`src/rtl/note_recorder_pkg.sv`:
```
// Shared encodings for the note recorder: FSM states, octave codes, event layout
// and the note-number to one-hot helper used on the replay side.
package note_recorder_pkg;

  localparam logic [1:0] ST_IDLE  = 2'd0;
  localparam logic [1:0] ST_REC   = 2'd1;
  localparam logic [1:0] ST_FETCH = 2'd2;
  localparam logic [1:0] ST_PLAY  = 2'd3;

  localparam logic [1:0] OCT_MID  = 2'd0;
  localparam logic [1:0] OCT_HIGH = 2'd1;
  localparam logic [1:0] OCT_LOW  = 2'd2;

  // Event word, LSB first: dur[DUR_W-1:0], oct at DUR_W, note at DUR_W+OCT_W
  localparam int NOTE_W = 3;
  localparam int OCT_W  = 2;
  localparam int CODE_W = NOTE_W + OCT_W;

  function automatic logic [6:0] note_onehot(input logic [NOTE_W-1:0] note);
    logic [6:0] oh;
    case (note)
      3'd1:    oh = 7'b0000001;
      3'd2:    oh = 7'b0000010;
      3'd3:    oh = 7'b0000100;
      3'd4:    oh = 7'b0001000;
      3'd5:    oh = 7'b0010000;
      3'd6:    oh = 7'b0100000;
      3'd7:    oh = 7'b1000000;
      default: oh = 7'b0000000;
    endcase
    return oh;
  endfunction

endpackage

```
`src/rtl/recorder_mem.sv`:
```
// Simple dual-port event store: synchronous write, registered read (1-cycle latency).
// Array contents are intentionally not reset.
module recorder_mem #(
  parameter int DEPTH  = 32,
  parameter int ADDR_W = 5,
  parameter int DATA_W = 11
) (
  input  logic              clk,
  input  logic              reset,
  input  logic              wr_en,
  input  logic [ADDR_W-1:0] wr_addr,
  input  logic [DATA_W-1:0] wr_data,
  input  logic [ADDR_W-1:0] rd_addr,
  output logic [DATA_W-1:0] rd_data
);

  logic [DATA_W-1:0] mem_r [DEPTH];
  logic [DATA_W-1:0] rd_data_r;

  // Array write port
  always_ff @(posedge clk) begin
    if (wr_en) begin
      mem_r[wr_addr] <= wr_data;
    end
  end

  // Registered read port
  always_ff @(posedge clk or negedge reset) begin
    if (!reset) begin
      rd_data_r <= DATA_W'(0);
    end else begin
      rd_data_r <= mem_r[rd_addr];
    end
  end

  assign rd_data = rd_data_r;

endmodule

```
`src/rtl/note_recorder.sv`:
```
// Record-and-replay engine: captures free-mode notes as timed events and
// replays them as a note/octave stream for the tone generator.
module note_recorder
  import note_recorder_pkg::*;
#(
  parameter int DEPTH    = 32,
  parameter int ADDR_W   = 5,
  parameter int DUR_W    = 6,
  parameter int TICK_DIV = 5000000
) (
  input  logic              clk,
  input  logic              reset,
  input  logic              rec_start,
  input  logic              rec_stop,
  input  logic              play_start,
  input  logic [6:0]        notes,
  input  logic              ishigher,
  input  logic              islower,
  output logic [6:0]        play_note,
  output logic              play_higher,
  output logic              play_lower,
  output logic              recording,
  output logic              playing,
  output logic              full,
  output logic [ADDR_W:0]   count,
  output logic [ADDR_W-1:0] cur_idx
);

  localparam int                EVT_W     = CODE_W + DUR_W;
  localparam int                TICK_W    = (TICK_DIV > 1) ? $clog2(TICK_DIV) : 1;
  localparam logic [TICK_W-1:0] TICK_LAST = TICK_W'(TICK_DIV - 1);
  localparam logic [DUR_W-1:0]  DUR_MAX   = {DUR_W{1'b1}};
  localparam logic [ADDR_W:0]   CNT_FULL  = (ADDR_W+1)'(DEPTH);

  // Lowest pressed switch wins; both octave switches together mean middle octave
  function automatic logic [CODE_W-1:0] code_of(input logic [6:0] n, input logic hi, input logic lo);
    logic [NOTE_W-1:0] nt;
    logic [OCT_W-1:0]  oc;
    casez (n)
      7'b??????1: nt = 3'd1;
      7'b?????10: nt = 3'd2;
      7'b????100: nt = 3'd3;
      7'b???1000: nt = 3'd4;
      7'b??10000: nt = 3'd5;
      7'b?100000: nt = 3'd6;
      7'b1000000: nt = 3'd7;
      default:    nt = 3'd0;
    endcase
    case ({hi, lo})
      2'b10:   oc = OCT_HIGH;
      2'b01:   oc = OCT_LOW;
      default: oc = OCT_MID;
    endcase
    return {nt, oc};
  endfunction

  logic [1:0]        state_r, state_nxt_s;
  logic [TICK_W-1:0] tick_cnt_r;
  logic              tick_s, tick_clr_s;
  logic [ADDR_W:0]   count_r, count_nxt_s, count_inc_s;
  logic              full_r, full_nxt_s;
  logic [CODE_W-1:0] live_s, cur_r, cur_nxt_s;
  logic [DUR_W-1:0]  dur_r, dur_nxt_s, rem_r, rem_nxt_s;
  logic [ADDR_W-1:0] idx_r, idx_nxt_s, cur_idx_r;
  logic [6:0]        note_r, note_nxt_s;
  logic              hi_r, hi_nxt_s, lo_r, lo_nxt_s;
  logic              recording_r, playing_r, last_s, wr_en_s;
  logic [EVT_W-1:0]  rd_data_s;

  assign live_s      = code_of(notes, ishigher, islower);
  assign count_inc_s = count_r + (ADDR_W+1)'(1);
  assign last_s      = ({1'b0, idx_r} == (count_r - (ADDR_W+1)'(1)));
  assign tick_s      = ((state_r == ST_REC) || (state_r == ST_PLAY)) && (tick_cnt_r == TICK_LAST);

  // Tick divider; frozen outside REC/PLAY so FETCH adds exactly one clock
  always_ff @(posedge clk or negedge reset) begin
    if (!reset) begin
      tick_cnt_r <= TICK_W'(0);
    end else if (tick_clr_s || tick_s) begin
      tick_cnt_r <= TICK_W'(0);
    end else if ((state_r == ST_REC) || (state_r == ST_PLAY)) begin
      tick_cnt_r <= tick_cnt_r + TICK_W'(1);
    end else begin
      tick_cnt_r <= tick_cnt_r;
    end
  end

  // Next-state, event capture and replay decode
  always_comb begin
    state_nxt_s = state_r;
    count_nxt_s = count_r;
    full_nxt_s  = full_r;
    cur_nxt_s   = cur_r;
    dur_nxt_s   = dur_r;
    idx_nxt_s   = idx_r;
    rem_nxt_s   = rem_r;
    note_nxt_s  = note_r;
    hi_nxt_s    = hi_r;
    lo_nxt_s    = lo_r;
    tick_clr_s  = 1'b0;
    wr_en_s     = 1'b0;
    case (state_r)
      ST_IDLE: begin
        note_nxt_s = 7'd0;
        hi_nxt_s   = 1'b0;
        lo_nxt_s   = 1'b0;
        if (rec_start) begin
          state_nxt_s = ST_REC;
          count_nxt_s = (ADDR_W+1)'(0);
          full_nxt_s  = 1'b0;
          cur_nxt_s   = live_s;
          dur_nxt_s   = DUR_W'(0);
          tick_clr_s  = 1'b1;
        end else if (play_start && (count_r != (ADDR_W+1)'(0))) begin
          state_nxt_s = ST_FETCH;
          idx_nxt_s   = ADDR_W'(0);
          tick_clr_s  = 1'b1;
        end else begin
          state_nxt_s = ST_IDLE;
        end
      end
      ST_REC: begin
        note_nxt_s = 7'd0;
        hi_nxt_s   = 1'b0;
        lo_nxt_s   = 1'b0;
        if (rec_stop) begin
          state_nxt_s = ST_IDLE;
          if (dur_r != DUR_W'(0)) begin
            wr_en_s     = 1'b1;
            count_nxt_s = count_inc_s;
            full_nxt_s  = (count_inc_s == CNT_FULL);
          end else begin
            wr_en_s = 1'b0;
          end
        end else if (tick_s) begin
          if ((live_s == cur_r) && (dur_r != DUR_MAX)) begin
            dur_nxt_s = dur_r + DUR_W'(1);
          end else begin
            cur_nxt_s = live_s;
            dur_nxt_s = DUR_W'(1);
            if (dur_r != DUR_W'(0)) begin
              wr_en_s     = 1'b1;
              count_nxt_s = count_inc_s;
              // Last slot used: the event just started is dropped
              if (count_inc_s == CNT_FULL) begin
                state_nxt_s = ST_IDLE;
                full_nxt_s  = 1'b1;
              end else begin
                full_nxt_s  = 1'b0;
              end
            end else begin
              wr_en_s = 1'b0;
            end
          end
        end else begin
          state_nxt_s = ST_REC;
        end
      end
      ST_FETCH: begin
        state_nxt_s = ST_PLAY;
        rem_nxt_s   = rd_data_s[DUR_W-1:0];
        note_nxt_s  = note_onehot(rd_data_s[EVT_W-1 -: NOTE_W]);
        hi_nxt_s    = (rd_data_s[DUR_W +: OCT_W] == OCT_HIGH);
        lo_nxt_s    = (rd_data_s[DUR_W +: OCT_W] == OCT_LOW);
      end
      ST_PLAY: begin
        if (rec_stop) begin
          state_nxt_s = ST_IDLE;
          note_nxt_s  = 7'd0;
          hi_nxt_s    = 1'b0;
          lo_nxt_s    = 1'b0;
        end else if (tick_s) begin
          rem_nxt_s = rem_r - DUR_W'(1);
          if (rem_r > DUR_W'(1)) begin
            state_nxt_s = ST_PLAY;
          end else if (last_s) begin
            state_nxt_s = ST_IDLE;
            note_nxt_s  = 7'd0;
            hi_nxt_s    = 1'b0;
            lo_nxt_s    = 1'b0;
          end else begin
            state_nxt_s = ST_FETCH;
            idx_nxt_s   = idx_r + ADDR_W'(1);
          end
        end else begin
          state_nxt_s = ST_PLAY;
        end
      end
      default: begin
        state_nxt_s = ST_IDLE;
      end
    endcase
  end

  // State and registered outputs
  always_ff @(posedge clk or negedge reset) begin
    if (!reset) begin
      state_r     <= ST_IDLE;
      count_r     <= (ADDR_W+1)'(0);
      full_r      <= 1'b0;
      cur_r       <= CODE_W'(0);
      dur_r       <= DUR_W'(0);
      idx_r       <= ADDR_W'(0);
      rem_r       <= DUR_W'(0);
      note_r      <= 7'd0;
      hi_r        <= 1'b0;
      lo_r        <= 1'b0;
      recording_r <= 1'b0;
      playing_r   <= 1'b0;
      cur_idx_r   <= ADDR_W'(0);
    end else begin
      state_r     <= state_nxt_s;
      count_r     <= count_nxt_s;
      full_r      <= full_nxt_s;
      cur_r       <= cur_nxt_s;
      dur_r       <= dur_nxt_s;
      idx_r       <= idx_nxt_s;
      rem_r       <= rem_nxt_s;
      note_r      <= note_nxt_s;
      hi_r        <= hi_nxt_s;
      lo_r        <= lo_nxt_s;
      recording_r <= (state_nxt_s == ST_REC);
      playing_r   <= (state_nxt_s == ST_FETCH) || (state_nxt_s == ST_PLAY);
      cur_idx_r   <= (state_nxt_s == ST_REC) ? count_nxt_s[ADDR_W-1:0] :
                     (state_nxt_s == ST_IDLE) ? ADDR_W'(0) : idx_nxt_s;
    end
  end

  // Read address is the next index so data is ready when FETCH loads it
  recorder_mem #(
    .DEPTH  (DEPTH),
    .ADDR_W (ADDR_W),
    .DATA_W (EVT_W)
  ) u_mem (
    .clk     (clk),
    .reset   (reset),
    .wr_en   (wr_en_s),
    .wr_addr (count_r[ADDR_W-1:0]),
    .wr_data ({cur_r, dur_r}),
    .rd_addr (idx_nxt_s),
    .rd_data (rd_data_s)
  );

  assign play_note   = note_r;
  assign play_higher = hi_r;
  assign play_lower  = lo_r;
  assign recording   = recording_r;
  assign playing     = playing_r;
  assign full        = full_r;
  assign count       = count_r;
  assign cur_idx     = cur_idx_r;

endmodule

```
`config.mk`:
```
export PLATFORM = ihp-sg13g2
export DESIGN_NAME = note_recorder
export DESIGN_NICKNAME = d
export VERILOG_FILES = /design/src/rtl/note_recorder_pkg.sv /design/src/rtl/recorder_mem.sv /design/src/rtl/note_recorder.sv
export SDC_FILE = /design/constraint.sdc
export NUM_CORES = 1
export LEC_CHECK = 0
export ABC_AREA = 1
export BUFFER_PORTS_ARGS = -buffer_cell sg13g2_buf_2
export CORE_MARGIN = 22
export CORE_UTILIZATION = 53
export DETAILED_ROUTE_END_ITERATION = 7
export HOLD_SLACK_MARGIN = 0.08
export PLACE_DENSITY = 0.77
export SYNTH_ARGS = -nofsm -noshare
export SYNTH_HDL_FRONTEND = slang
export SYNTH_SLANG_ARGS = --single-unit
```
`constraint.sdc`:
```
create_clock -name clk -period 2.06 [get_ports clk]
set_input_delay 0.412 -clock clk [delete_from_list [all_inputs] [get_ports clk]]
set_output_delay 0.412 -clock clk [all_outputs]
set_load 0.05 [all_outputs]
```
# == Yosys cells after proc, flatten, opt, wreduce, memory -nomap -nowiden ==
# Memories as Yosys holds them, arrays and structs flattened. A register that Yosys moved wholly into a read port is not among the register bits.
# Cells that the tools add are included.
# totals
ram_bits,352
wordCells,158
memories,1
ff_bits,70
out_inout_bits,23
# memory_table
name,words,width,rd,rd_clocked_by_memory_dff,wr,line,source
u_mem.mem_r,32,11,1,1,1,recorder_mem.sv:17,logic [DATA_W-1:0] mem_r [DEPTH];
# classes
n_eq_ne,40
magnitude_cmp,1
add_sub_neg,6
mux,74
reduce_logical,21
# op_table
operator,count
6-bit 2-to-1 mux,11
5-bit 2-to-1 mux,12
7-bit case mux with 7 select lines,1
23-bit 2-to-1 mux,2
6-bit case mux with 2 select lines,3
7-bit 2-to-1 mux,4
23-bit by 1-bit adder with 23-bit output (second input constant),1
23-bit equality test (second input constant),1
2-bit 2-to-1 mux,11
1-bit 2-to-1 mux,21
3-bit case mux with 7 select lines,1
7-bit case mux with 3 select lines,1
5-bit case mux with 2 select lines,2
3-bit equality test (second input constant),5
3-bit != test (second input constant),5
2-bit equality test (second input constant),7
6-bit by 1-bit adder with 6-bit output (second input constant),2
6-bit equality test (second input constant),2
2-bit != test (second input constant),6
6-bit nonzero test,2
6-bit by 1-bit subtractor with 6-bit output (second input constant),2
5-bit AND reduction,2
2-bit by 1-bit equality test with 1-bit output (second input constant),4
2-bit case mux with 4 select lines,1
other kinds (22),33

# == Depth between registers and ports, before layout ==
# Gate-level depths: netlist of run 1.
# depth
ltp_word,11
depth_mapped,25
mapped_depth_nobuf,21

# == Hierarchy ==
# A second synthesis of run 1 with hierarchy kept.
# unflattened
hier_cells,2635
hier_area_um2,41275.6
# modules_own_cells
module,n_inst,cells_each,area_each_um2,seq_area_each_um2
recorder_mem,1,2135,34350.2,17782.9
note_recorder,1,500,6925.3,3380.2

# == Least setup slack after synthesis of run 1 ==
# OpenSTA, ideal clock, no wires.
# synth_timing
kind,reg2reg
from,"reg count_r[1], in the netlist count[1]"
to,"reg u_mem.rd_data_r[2], in the netlist u_mem.rd_data[2], read port of u_mem.mem_r"
setup_ps,115
t_arrival_ps,1910
required_time_ps,1945
path_stages_with_launch,25
synth_period_minus_slack_ps,2026
setup_slack_ps,34
path_cell_list,dfrbpq_1 buf_8 nor2_2 nand3_1 buf_2 nand2_1 nand2_1 nor2b_1 nand3_1 nand3_1 nor2b_2 nand2_2 nand2_2 buf_8 nand2_2 buf_8 buf_16 buf_16 nand2b_2 nand3_1 nand3_1 nand3_1 nand2_2 nand2_2 nand2_2
# synth_between
elab_chain_len,7
word_cells_on_any_way,11
cone_classes,add/sub (1); eq/ne (1); mux (7); reduce/logical (2)
# synth_rtl
element,line,source
from (decl),note_recorder.sv:60,"logic [ADDR_W:0] count_r, count_nxt_s, count_inc_s;"
from (signal assigned),note_recorder.sv:199,count_r <= (ADDR_W+1)'(0);
from (signal assigned),note_recorder.sv:213,count_r <= count_nxt_s;
6-bit by 1-bit subtractor with 6-bit output,note_recorder.sv:72,"assign last_s = ({1'b0, idx_r} == (count_r - (ADDR_W+1)'(1)));"
5-bit by 6-bit equality test with 1-bit output,note_recorder.sv:72,
5-bit 2-to-1 mux,note_recorder.sv:176,end else if (last_s) begin
5-bit 2-to-1 mux,note_recorder.sv:174,if (rem_r > DUR_W'(1)) begin
5-bit 2-to-1 mux,note_recorder.sv:172,end else if (tick_s) begin
5-bit 2-to-1 mux,note_recorder.sv:167,if (rec_stop) begin
5-bit case mux with 2 select lines (*),note_recorder.sv:102,case (state_r)
to (decl),recorder_mem.sv:18,logic [DATA_W-1:0] rd_data_r;
# Mark *: on every way between the ends. The rest lies on a longest branch, timed or not.
# A chain may end at the register's enable or synchronous reset.

# == Worst setup path after layout of run 1 ==
# layout_timing
from,"reg count_r[0], in the netlist count[0]"
to,"reg u_mem.rd_data_r[6], in the netlist u_mem.rd_data[6], read port of u_mem.mem_r"
# Same word-level chain as after synthesis.

==> results of run 1 <==
-- worst paths after layout --
kind	depth (start not counted)	slack [ns]	endpoint
setup / recovery	22	-0.29	u_mem.rd_data[6]$_DFF_PN0_
hold / removal	2	0.29	u_mem.mem_r[0][10]$_DFFE_PP_
setup reg to reg	22	-0.29	u_mem.rd_data[6]$_DFF_PN0_
hold reg to reg	2	0.29	u_mem.mem_r[0][10]$_DFFE_PP_
max in group asynchronous	4	1.06	tick_cnt_r[12]$_DFFE_PN0P_
min in group asynchronous	1	0.39	rem_r[4]$_DFFE_PN0P_
-- power by group through the flow --
stage	clock network, mW	registers [mW]	logic (mW)
after floorplan	0	12.5	2.48
after global placement	0	12.5	4.16
after detailed placement	0	12.5	4.27
after CTS	7.03	12.4	4.41
after global routing	7.33	12.5	5.06
final	7.02	12.4	4.72
-- registers in the layout (all words and copies together), names as in the netlist --
name,count
playing,1
tick_cnt_r,23
recording,1
state_r,1
play_note,7
play_higher,1
dur_r,6
u_mem.rd_data,11
rem_r,6
play_lower,1
cur_idx,5
count,6
full,1
idx_r,5
u_mem.mem_r,352
cur_r,5
-- Yosys cell counts --
cell,n
nand2_1,437
dfrbpq_1,432
o21ai_1,398
nand3_1,373
nand3b_1,133
inv_1,113
nand2b_2,100
nand2b_1,92
nand2_2,74
buf_1,66
buf_2,65
nor2_1,59
buf_4,55
nor3_1,31
buf_8,22
a21oi_1,21
buf_16,15
a21o_1,13
inv_2,9
nand4_1,8
nor2_2,8
xnor2_1,7
nor4_1,6
nor2b_1,5
nor3_2,5
a22oi_1,4
inv_4,4
a21oi_2,3
and2_1,3
a221oi_1,1
and3_1,1
and3_2,1
nor2b_2,1
tiehi,1
xor2_1,1
-- per-stage QoR --
step                std cells  setup TNS, ns  cell area (um2)   util  setup slack (ns)
floorplan                2918              0            44200      -            0.0342
global placement         3212         -31.59            46900  0.608            -0.268
detailed placement       3214         -49.73            46900  0.608            -0.451
CTS                      3321          -2.13            50900  0.660            -0.214
global route             3360          -7.78            52100  0.675            -0.448
finish                   3360          -2.81            52100  0.675            -0.288
-- metal layers --
| layer | wire (um) | share of wire | GRT usage |
|---|---|---|---|
| Metal2 | 47100 | 0.52 | 0.270 |
| Metal3 | 39300 | 0.43 | 0.171 |
| Metal4 | 4920 | 0.054 | 0.00471 |
| Metal5 | 41 | 0.00045 | 0 |
-- timing repair --
| action | CTS | global route |
|---|---|---|
| gates cloned | 0 | 0 |
| gates resized for setup | 87 | 104 |
| endpoints found under the setup margin | 100 | 345 |
| setup buffers | 43 | 49 |
| pin swaps | 90 | 77 |
| endpoints found under the hold margin | 0 | 0 |
-- final cells by class --
cell class / instances / area [um2] / area share
repair buffers: 600 / 7870 / 0.151
multi-input cells: 1785 / 16800 / 0.323
clock buffers: 65 / 2950 / 0.0566
flip-flops and latches: 432 / 21200 / 0.406
tie cells: 352 / 2550 / 0.0490
inverters: 126 / 757 / 0.0145
-- cell usage in the layout, fill, tap and decap left out, types with 5 or more instances in the layout --
| cell type | Yosys | layout |
|---|---|---|
| nand2b_1 | 92 | 92 |
| buf_1 | 66 | 283 |
| inv_2 | 9 | 13 |
| o21ai_1 | 398 | 398 |
| nor2_1 | 59 | 50 |
| nand4_1 | 8 | 8 |
| buf_8 | 22 | 109 |
| buf_4 | 55 | 77 |
| tiehi | 1 | 352 |
| nand3b_1 | 133 | 133 |
| xnor2_1 | 7 | 7 |
| nor2_2 | 8 | 17 |
| buf_16 | 15 | 91 |
| nand2_1 | 437 | 413 |
| nor3_1 | 31 | 27 |
| inv_1 | 113 | 107 |
| a21o_1 | 13 | 13 |
| nor3_2 | 5 | 9 |
| dfrbpq_1 | 432 | 429 |
| nor2b_1 | 5 | 5 |
| nand2b_2 | 100 | 100 |
| nand3_1 | 373 | 373 |
| buf_2 | 65 | 105 |
| nand2_2 | 74 | 98 |
| a21oi_1 | 21 | 21 |
-- kinds of logic (layout without fill, tap and decap cells) --
kind of cell	count (synthesis)	count (layout)	synth area share
AND/OR/NAND/NOR	1337	1337	0.300
AO/OA/AOI/OAI	440	440	0.0977
flip-flops	432	432	0.508
buffers and inverters	349	791	0.0911
XOR/XNOR	8	8	0.00279
other	1	352	0.000174
-- critical path: cells and delay by family (launching register included) --
family / cells / cell delay (ns)
flip-flops: 1 / 0.20
AND/OR/NAND/NOR: 18 / 1.60
buffers and inverters: 4 / 0.45
==> run summary, run 1 <==
Grt total ovfl: 0
Seq pwr share: 0.515
Final ANT Viol Nets: 0
DR WL/cell: 27.2 um
PD cells: 464 nW/um2
Failing checks: setup timing
Min Hold Slack: 0.285 ns
Final hold vios: 0
Via density: 6.14
NetSw: 5.51 mW
Worst EP required: 2.23 ns
CP endpoint kind: flip-flop
Clk network pwr share: 0.290
Area Growth Syn to Fin: 25.3%
IO buf count: 36
Worst VDD drop: 23.8 mV
H-tree levels: 3
Synth Register Bits: 432
CP Launch Type: flip-flop
Switch share: 0.228
Clock Sink Count: 432
CTS tree: done
Leakage: 1990 nW
Worst Tran Pin Value: 0.547 ns
Synth Cell Area: 41600 um2
I/O pin count: 37
Fin crit period: 2.35 ns
Gate power share: 0.195
Origin of the worst setup path: count[0]$_DFF_PN0_
# fillers: 3442
Clock root cell: buf_16
Total GRT Usage: 0.109
Starting Density: 0.539
Chip Width: 324 um
CP max stage delay: 0.20 ns
Max cap viols: 0
Sequential area share after synthesis: 0.508
Diode count: 0
R2r startpoint: count[0]$_DFF_PN0_
Die Y-Extent: 324 um
Full die area: 105000 um2
First-pass GRT wire length: 138 mm
Row count: 73
DRC viols: 0
Share of layout cells above drive strength 1: 0.189
Area contributors post-synth: dfrbpq_1 (51%), o21ai_1 (8.7%), nand3_1 (8.1%), nand2_1 (7.6%), nand3b_1 (4.1%)
Hold path startpoint: u_mem.mem_r[0][10]$_DFFE_PP_
RePlAce Congestion: 0.508
Well Taps: 0
Final period util: 1.14
CTS buffer count: 63
Antenna violations before repair: 0
Critical path's slowest cell: dfrbpq_2
Biggest area consumer among synthesized cells: dfrbpq_1
Critical path arrival: 2.52 ns
F_max: 426 MHz
HPWL after DPL: 67.5 mm
Hold crit path type: reg2reg
Crit Path Class: reg2reg
Status: finished, violations left
P_int: 18.7 mW
Rel. slew slack: 0.782
Crit-path max FO: 8
Crit-path most repeated cell: nand3_1
Largest net degree at the start of global routing: 9
Nets: 3374
RSZ-0062 raised after global routing: true
Worst-skew pair later-pin latency: 0.29 ns
Cells after Synth: 2567
Post-CTS Hold Fix Bufs: 0
Core area: 77200 um2
CTS clk-pin slew, worst paths: 0.03 ns
DRT Wirelength: 91.3 mm
Final WS setup: -0.288 ns
Max-fanout violation count: 0
Clock Tree Buf Depth: 3
Worst-path cell chain: nor2_2, nand3_1, nand2_1, nand2_1, nand2_1, nor2b_1, nand3_1, nand3_1, nor2b_2, nand3_1, buf_4, nand2_2, buf_8, buf_8, buf_1, nand2b_1, nand3_1, nand3_1, nand3_1, nand2_1, nand2_2, nand2_2
Vias in the first global route: 20.0k
Setup Skew: 0.00834 ns
Via count: 20.6k
Yosys top cell area share: 0.508
DRT iter0 DRCs: 1300
Yosys cell types: 35
Max-slew violations: 0
Power Total: 24.2 mW
Detailed Routing Iterations Pass 1: 5
Yosys warning count: 1
Final setup violation count: 13
Synthesized area per cell: 16.2 um2
Power figures use the tool's default switching activity.
==> run 2, diff against run 1 <==
GPL_TIMING_DRIVEN = 0   (was not set)
==> run 2 against run 1 <==
  * The flow still finishes with violations (setup timing)
  * Non-clock buffer count is 5 higher
  * First-iteration DRC count is 37% higher
  * Global-route usage is 2.2 points higher
  * Flip-flop and latch count stayed put
  * Via count is 4.8% higher
  * Fmax is 12% lower
  * Cell count is 0.15% higher
  * Clock power is 1% higher
  * Critical path depth stayed put
  * Worst setup slack worse by 0.31 ns
  * Critical path type unchanged
==> run summary, run 2 (synthesis gave the netlist of run 1 again) <==
Worst-skew pair later-pin latency: 0.30 ns
Highest-count cells in the layout ignoring fill and taps: dfrbpq_1 (422), o21ai_1 (398), nand2_1 (396)
Worst VDD drop: 20.0 mV
Clock Sink Count: 432
Final setup violation count: 349
Detailed Routing Iterations Pass 1: 5
Clock root cell: buf_16
Final period util: 1.29
Metal3 wire len: 46.7 mm
Min Hold Slack: 0.282 ns
Full die area: 105000 um2
Failing checks: setup timing
CP Launch Type: flip-flop
RePlAce Congestion: 0.497
Nets: 3379
Area Growth Syn to Fin: 25.5%
Via count: 21.6k
CP endpoint kind: flip-flop
Chip Width: 324 um
H-tree levels: 3
Critical path's slowest cell: nand3_1
Crit-path max FO: 8
Post-DP Area: 46000 um2
Vias in the first global route: 20.6k
Setup Skew: 0.0105 ns
Final ANT Viol Nets: 0
CTS tree: done
Rel. slew slack: 0.670
CP max stage delay: 0.30 ns
Setup WS pre-CTS: -1.59 ns
CTS buffer count: 63
Critical path arrival: 2.83 ns
Total GRT Usage: 0.131
HPWL after DPL: 81.6 mm
DRC viols: 0
Max-fanout violation count: 0
Worst-path cell chain: nand3_1, buf_1, nor2_2, nand2_2, nor2_2, nand2_2, nor3_2, nand3_1, nor2b_2, nand3_1, buf_8, buf_1, nor2_2, a21oi_2, buf_8, inv_4, buf_8, buf_1, nand3_1, nand2_2, nand2_2, nand2_2
Starting Density: 0.539
Well Taps: 0
Die Y-Extent: 324 um
Power Total: 24.5 mW
RSZ-0062 raised after global routing: true
WL Metal2: 52.8 mm
Antenna violations before repair: 0
Metal4 WL: 10.4 mm
Grt total ovfl: 0
DR WL/cell: 32.7 um
Leakage: 1960 nW
Clock Tree Buf Depth: 3
I/O pin count: 37
CTS clk-pin slew, worst paths: 0.02 ns
DRT iter0 DRCs: 1781
Final design instance area without fill: 52300 um2
IO buf count: 35
Row count: 73
Final WS setup: -0.602 ns
PD cells: 468 nW/um2
Fin crit period: 2.66 ns
Largest net degree at the start of global routing: 9
Crit Path Class: reg2reg
Share of layout cells above drive strength 1: 0.206
F_max: 376 MHz
Crit-path most repeated cell: nand2_2
Max-slew violations: 0
Fin cells: 3365
DRT Wirelength: 110 mm
Inst Count DP: 3158
Max FFs per register: 352
Post-CTS Hold Fix Bufs: 0
Via density: 6.43
Reg with most FFs: u_mem.mem_r
Core area: 77200 um2
Worst EP required: 2.23 ns
Max cap viols: 0
Commonest non-fill, non-tap cell in the layout: dfrbpq_1
Diode count: 0
Final hold vios: 0
First-pass GRT wire length: 158 mm
Worst Tran Pin Value: 0.827 ns
Hold crit path type: reg2reg
Status: finished, violations left
## run 2: timing repair
action                                 CTS  global route
endpoints found under the hold margin    0             0
pin swaps                               74            60
setup endpoints to repair              312           400
setup buffers                           99           147
gates resized for setup                228           204
## run 2: worst max-delay path: cells and delay by family (launching register included)
kind	cells	cell delay (ns)
flip-flops	1	0.19
AND/OR/NAND/NOR	14	1.57
buffers and inverters	7	0.72
AO/OA/AOI/OAI	1	0.08
## run 2: per-stage QoR
step            util  TNS [ns]
6_report       0.677    -71.51
5_1_grt        0.677   -109.95
4_1_cts        0.656     -8.68
3_5_place_dp   0.595   -177.09
3_3_place_gp   0.576   -101.02
2_1_floorplan      -         0
## run 2: path summary, 6_finish.rpt
path	slack [ns]	depth (start not counted)	to	from
min	0.28	2	u_mem.mem_r[9][7]$_DFFE_PP_	u_mem.mem_r[9][7]$_DFFE_PP_
max reg2reg	-0.60	22	u_mem.rd_data[2]$_DFF_PN0_	tick_cnt_r[2]$_DFFE_PN0P_
min reg2reg	0.28	2	u_mem.mem_r[9][7]$_DFFE_PP_	u_mem.mem_r[9][7]$_DFFE_PP_
min in group asynchronous	0.51	2	state_r[0]$_DFF_PN0_	reset
max in group asynchronous	0.71	5	play_note[3]$_DFFE_PN0P_	reset
max	-0.60	22	u_mem.rd_data[2]$_DFF_PN0_	tick_cnt_r[2]$_DFFE_PN0P_
## run 2: report_power, final
part / internal [mW] / switching (mW)
clock: 4.58 / 2.53
sequential: 12.2 / 0.188
combinational: 1.67 / 3.30
## run 2: layout make-up
cell class	count	area, um2
Buffer	221	3340
Clock buffer	65	2950
Fill cell	3542	25000
Inverter	126	746
Multi-Input combinational cell	1785	16900
Sequential cell	432	21200
Tie cell	352	2550
Timing Repair Buffer	384	4560
## run 2: per-layer routing
metal / track usage / vias to the layer above / part of all wire
Metal1: - / 10100 / -
Metal2: 0.324 / 10200 / 0.48
Metal3: 0.201 / 1260 / 0.42
Metal4: 0.0113 / 26 / 0.094
Metal5: 0.000676 / - / 0.0028
==> run 3, diff against run 2 <==
SYNTH_HIERARCHICAL = 1   (was not set)
==> run 3 against run 2 <==
  * The run still ends with setup timing unresolved
  * Synthesized area decreased by 0.83%
  * Fmax fell by 7.2%
  * Global-route usage grew 1.9 points
  * Via count is 3.0% higher
  * Flip-flop and latch count unchanged
  * Core utilization is 0.91 points higher
  * Clock skew grew 0.0043 ns
  * Combinational power down 27%
  * Routed wire length grew 8.7%
  * Power fell by 3.9%
  * Synthesized cell count up 2.6%
  * Die area decreased by 0.72%
  * Critical endpoint is now u_mem/rd_data[1]$_DFF_PN0_
==> run summary, run 3 <==
Status: finished, violations left
Failing checks: setup timing
Largest net degree at the start of global routing: 9
Area contributors post-synth: dfrbpq_1 (51%), nand2_1 (13%), o21ai_1 (8.5%), nand3_1 (5.4%), buf_8 (3.3%)
Via count: 22.3k
Core Util, Final: 0.686
Full die area: 104000 um2
Rel. slew slack: 0.822
Final ANT Viol Nets: 0
Fin cells: 3429
Count leader, synth: nand2_1
Register area: 21200 um2
CP Launch Type: flip-flop
Max-slew violations: 0
Critical path's slowest cell: dfrbpq_2
Synth Cell Area: 41300 um2
IO buf count: 36
RePlAce Congestion: 0.559
Max FFs per register: 352
Hold path cells: 2
CP endpoint kind: flip-flop
Well Taps: 0
Core area: 77000 um2
HPWL after DPL: 86.9 mm
Final hold vios: 0
Fin Setup TNS: -40.61 ns
CTS buffer count: 63
Crit-path max FO: 8
Worst VDD drop: 11.5 mV
CP max stage delay: 0.19 ns
Top_reg_cell synth: dfrbpq_1
Inst Count DP: 3211
Via density: 6.49
Detailed Routing Iterations Pass 1: 5
Final period util: 1.39
Worst Tran Pin Value: 0.447 ns
I/O pin count: 37
Worst reg2reg path endpoint: u_mem/rd_data[1]$_DFF_PN0_
DR WL/cell: 34.9 um
DRT Wirelength: 120 mm
Sequential area share after synthesis: 0.513
Cells after Synth: 2635
Area Growth Syn to Fin: 27.9%
Max-fanout violation count: 0
Grt total ovfl: 0
DRT iter0 DRCs: 2278
Final WS setup: -0.809 ns
Hold crit path type: reg2reg
Synth top cells by count: nand2_1 (726), dfrbpq_1 (432), o21ai_1 (387)
Leakage: 1940 nW
DRC viols: 0
Max cap viols: 0
Starting Density: 0.536
CTS clk-pin slew, worst paths: 0.03 ns
First-pass GRT wire length: 173 mm
Clock Tree Buf Depth: 3
Antenna violations before repair: 0
Worst EP required: 2.21 ns
R2R Setup Slk: -0.81 ns
Yosys cell types: 36
Diode count: 0
Post-CTS Hold Fix Bufs: 0
Total GRT Usage: 0.150
Yosys top cell area share: 0.513
Reg with most FFs: u_mem/mem_r
H-tree levels: 3
Vias in the first global route: 21.3k
Yosys warning count: 4
CTS tree: done
Power Total: 23.5 mW
Clock root cell: buf_16
Area of the multi-input gates: 16400 um2
Clock Sink Count: 432
Worst-skew pair later-pin latency: 0.30 ns
Setup WS pre-CTS: -2.25 ns
Row count: 73
Nets: 3443
R2r startpoint: tick_cnt_r[12]$_DFFE_PN0P_
F_max: 349 MHz
R2r worst-path depth: 29
Die Y-Extent: 323 um
Fin crit period: 2.87 ns
Biggest area consumer among synthesized cells: dfrbpq_1
Origin of the worst setup path: tick_cnt_r[12]$_DFFE_PN0P_
Share of layout cells above drive strength 1: 0.201
Highest-count cells in the layout ignoring fill and taps: nand2_1 (655), dfrbpq_1 (412), o21ai_1 (387)
Synthesized area per cell: 15.7 um2
Chip Width: 323 um
Critical path arrival: 3.02 ns
PD cells: 445 nW/um2
Worst setup path endpoint: u_mem/rd_data[1]$_DFF_PN0_
# fillers: 3457
Crit Path Class: reg2reg
Synth Register Bits: 432
Final setup violation count: 304
Setup Skew: 0.0148 ns
Commonest non-fill, non-tap cell in the layout: nand2_1
RSZ-0062 raised after global routing: true
-- run 3: worst min-delay path by stage --
stage	from	to
2_1_floorplan	u_mem/mem_r[25][5]$_DFFE_PP_	u_mem/mem_r[25][5]$_DFFE_PP_
3_3_place_gp	u_mem/mem_r[25][1]$_DFFE_PP_	u_mem/mem_r[25][1]$_DFFE_PP_
3_5_place_dp	u_mem/mem_r[27][7]$_DFFE_PP_	u_mem/mem_r[27][7]$_DFFE_PP_
4_1_cts	u_mem/mem_r[12][4]$_DFFE_PP_	u_mem/mem_r[12][4]$_DFFE_PP_
5_1_grt	u_mem/mem_r[30][6]$_DFFE_PP_	u_mem/mem_r[30][6]$_DFFE_PP_
6_report	u_mem/mem_r[21][2]$_DFFE_PP_	u_mem/mem_r[21][2]$_DFFE_PP_
-- run 3: cell type report --
type | instances | share of cell area
sequential | 432 | 0.402
multi-input combinational | 1859 | 0.310
timing repair buffer | 382 | 0.105
buffer | 186 | 0.0610
clock buffer | 65 | 0.0559
tie | 352 | 0.0484
inverter | 153 | 0.0182
-- run 3: cells by family (layout without fill, tap and decap cells) --
family | after synthesis | in the layout | share of synthesized area
buffers and inverters | 343 | 786 | 0.100
AND/OR/NAND/NOR | 1408 | 1408 | 0.286
flip-flops | 432 | 432 | 0.513
other | 1 | 352 | 0.000176
AO/OA/AOI/OAI | 444 | 444 | 0.0983
XOR/XNOR | 7 | 7 | 0.00246
-- run 3: layer usage --
metal,share of wire,vias to the layer above,global-route usage,wire length (um)
Metal4,0.14,107,0.0393,16800
Metal3,0.40,1687,0.222,48500
Metal5,0.012,-,0.000991,1400
Metal2,0.44,10300,0.356,53100
Metal1,-,10200,-,-
-- run 3: power breakdown --
part	total [mW]	switching, mW	internal (mW)
Sequential	12.7	0.323	12.4
Combinational	3.64	2.61	1.03
Clock	7.13	2.54	4.58
Total	23.5	5.47	18.0
-- run 3: worst max-delay path: cells and delay by family, from the launching register on --
family,cells,cell delay (ns)
buffers and inverters,13,1.00
AND/OR/NAND/NOR,15,1.46
AO/OA/AOI/OAI,1,0.08
flip-flops,1,0.19
-- run 3: per-stage QoR --
stage	hold slack [ns]	cell area [um2]
after floorplan	0.264	43800
after global placement	0.274	44200
final	0.285	52800
after global routing	0.294	52800
after detailed placement	0.279	45500
after CTS	0.287	52700
-- run 3: repair_timing --
item	in CTS	in global routing
gates cloned	0	0
gates resized for setup	381	117
setup buffers	238	50
endpoints found under the setup margin	363	428
pin swaps	71	58
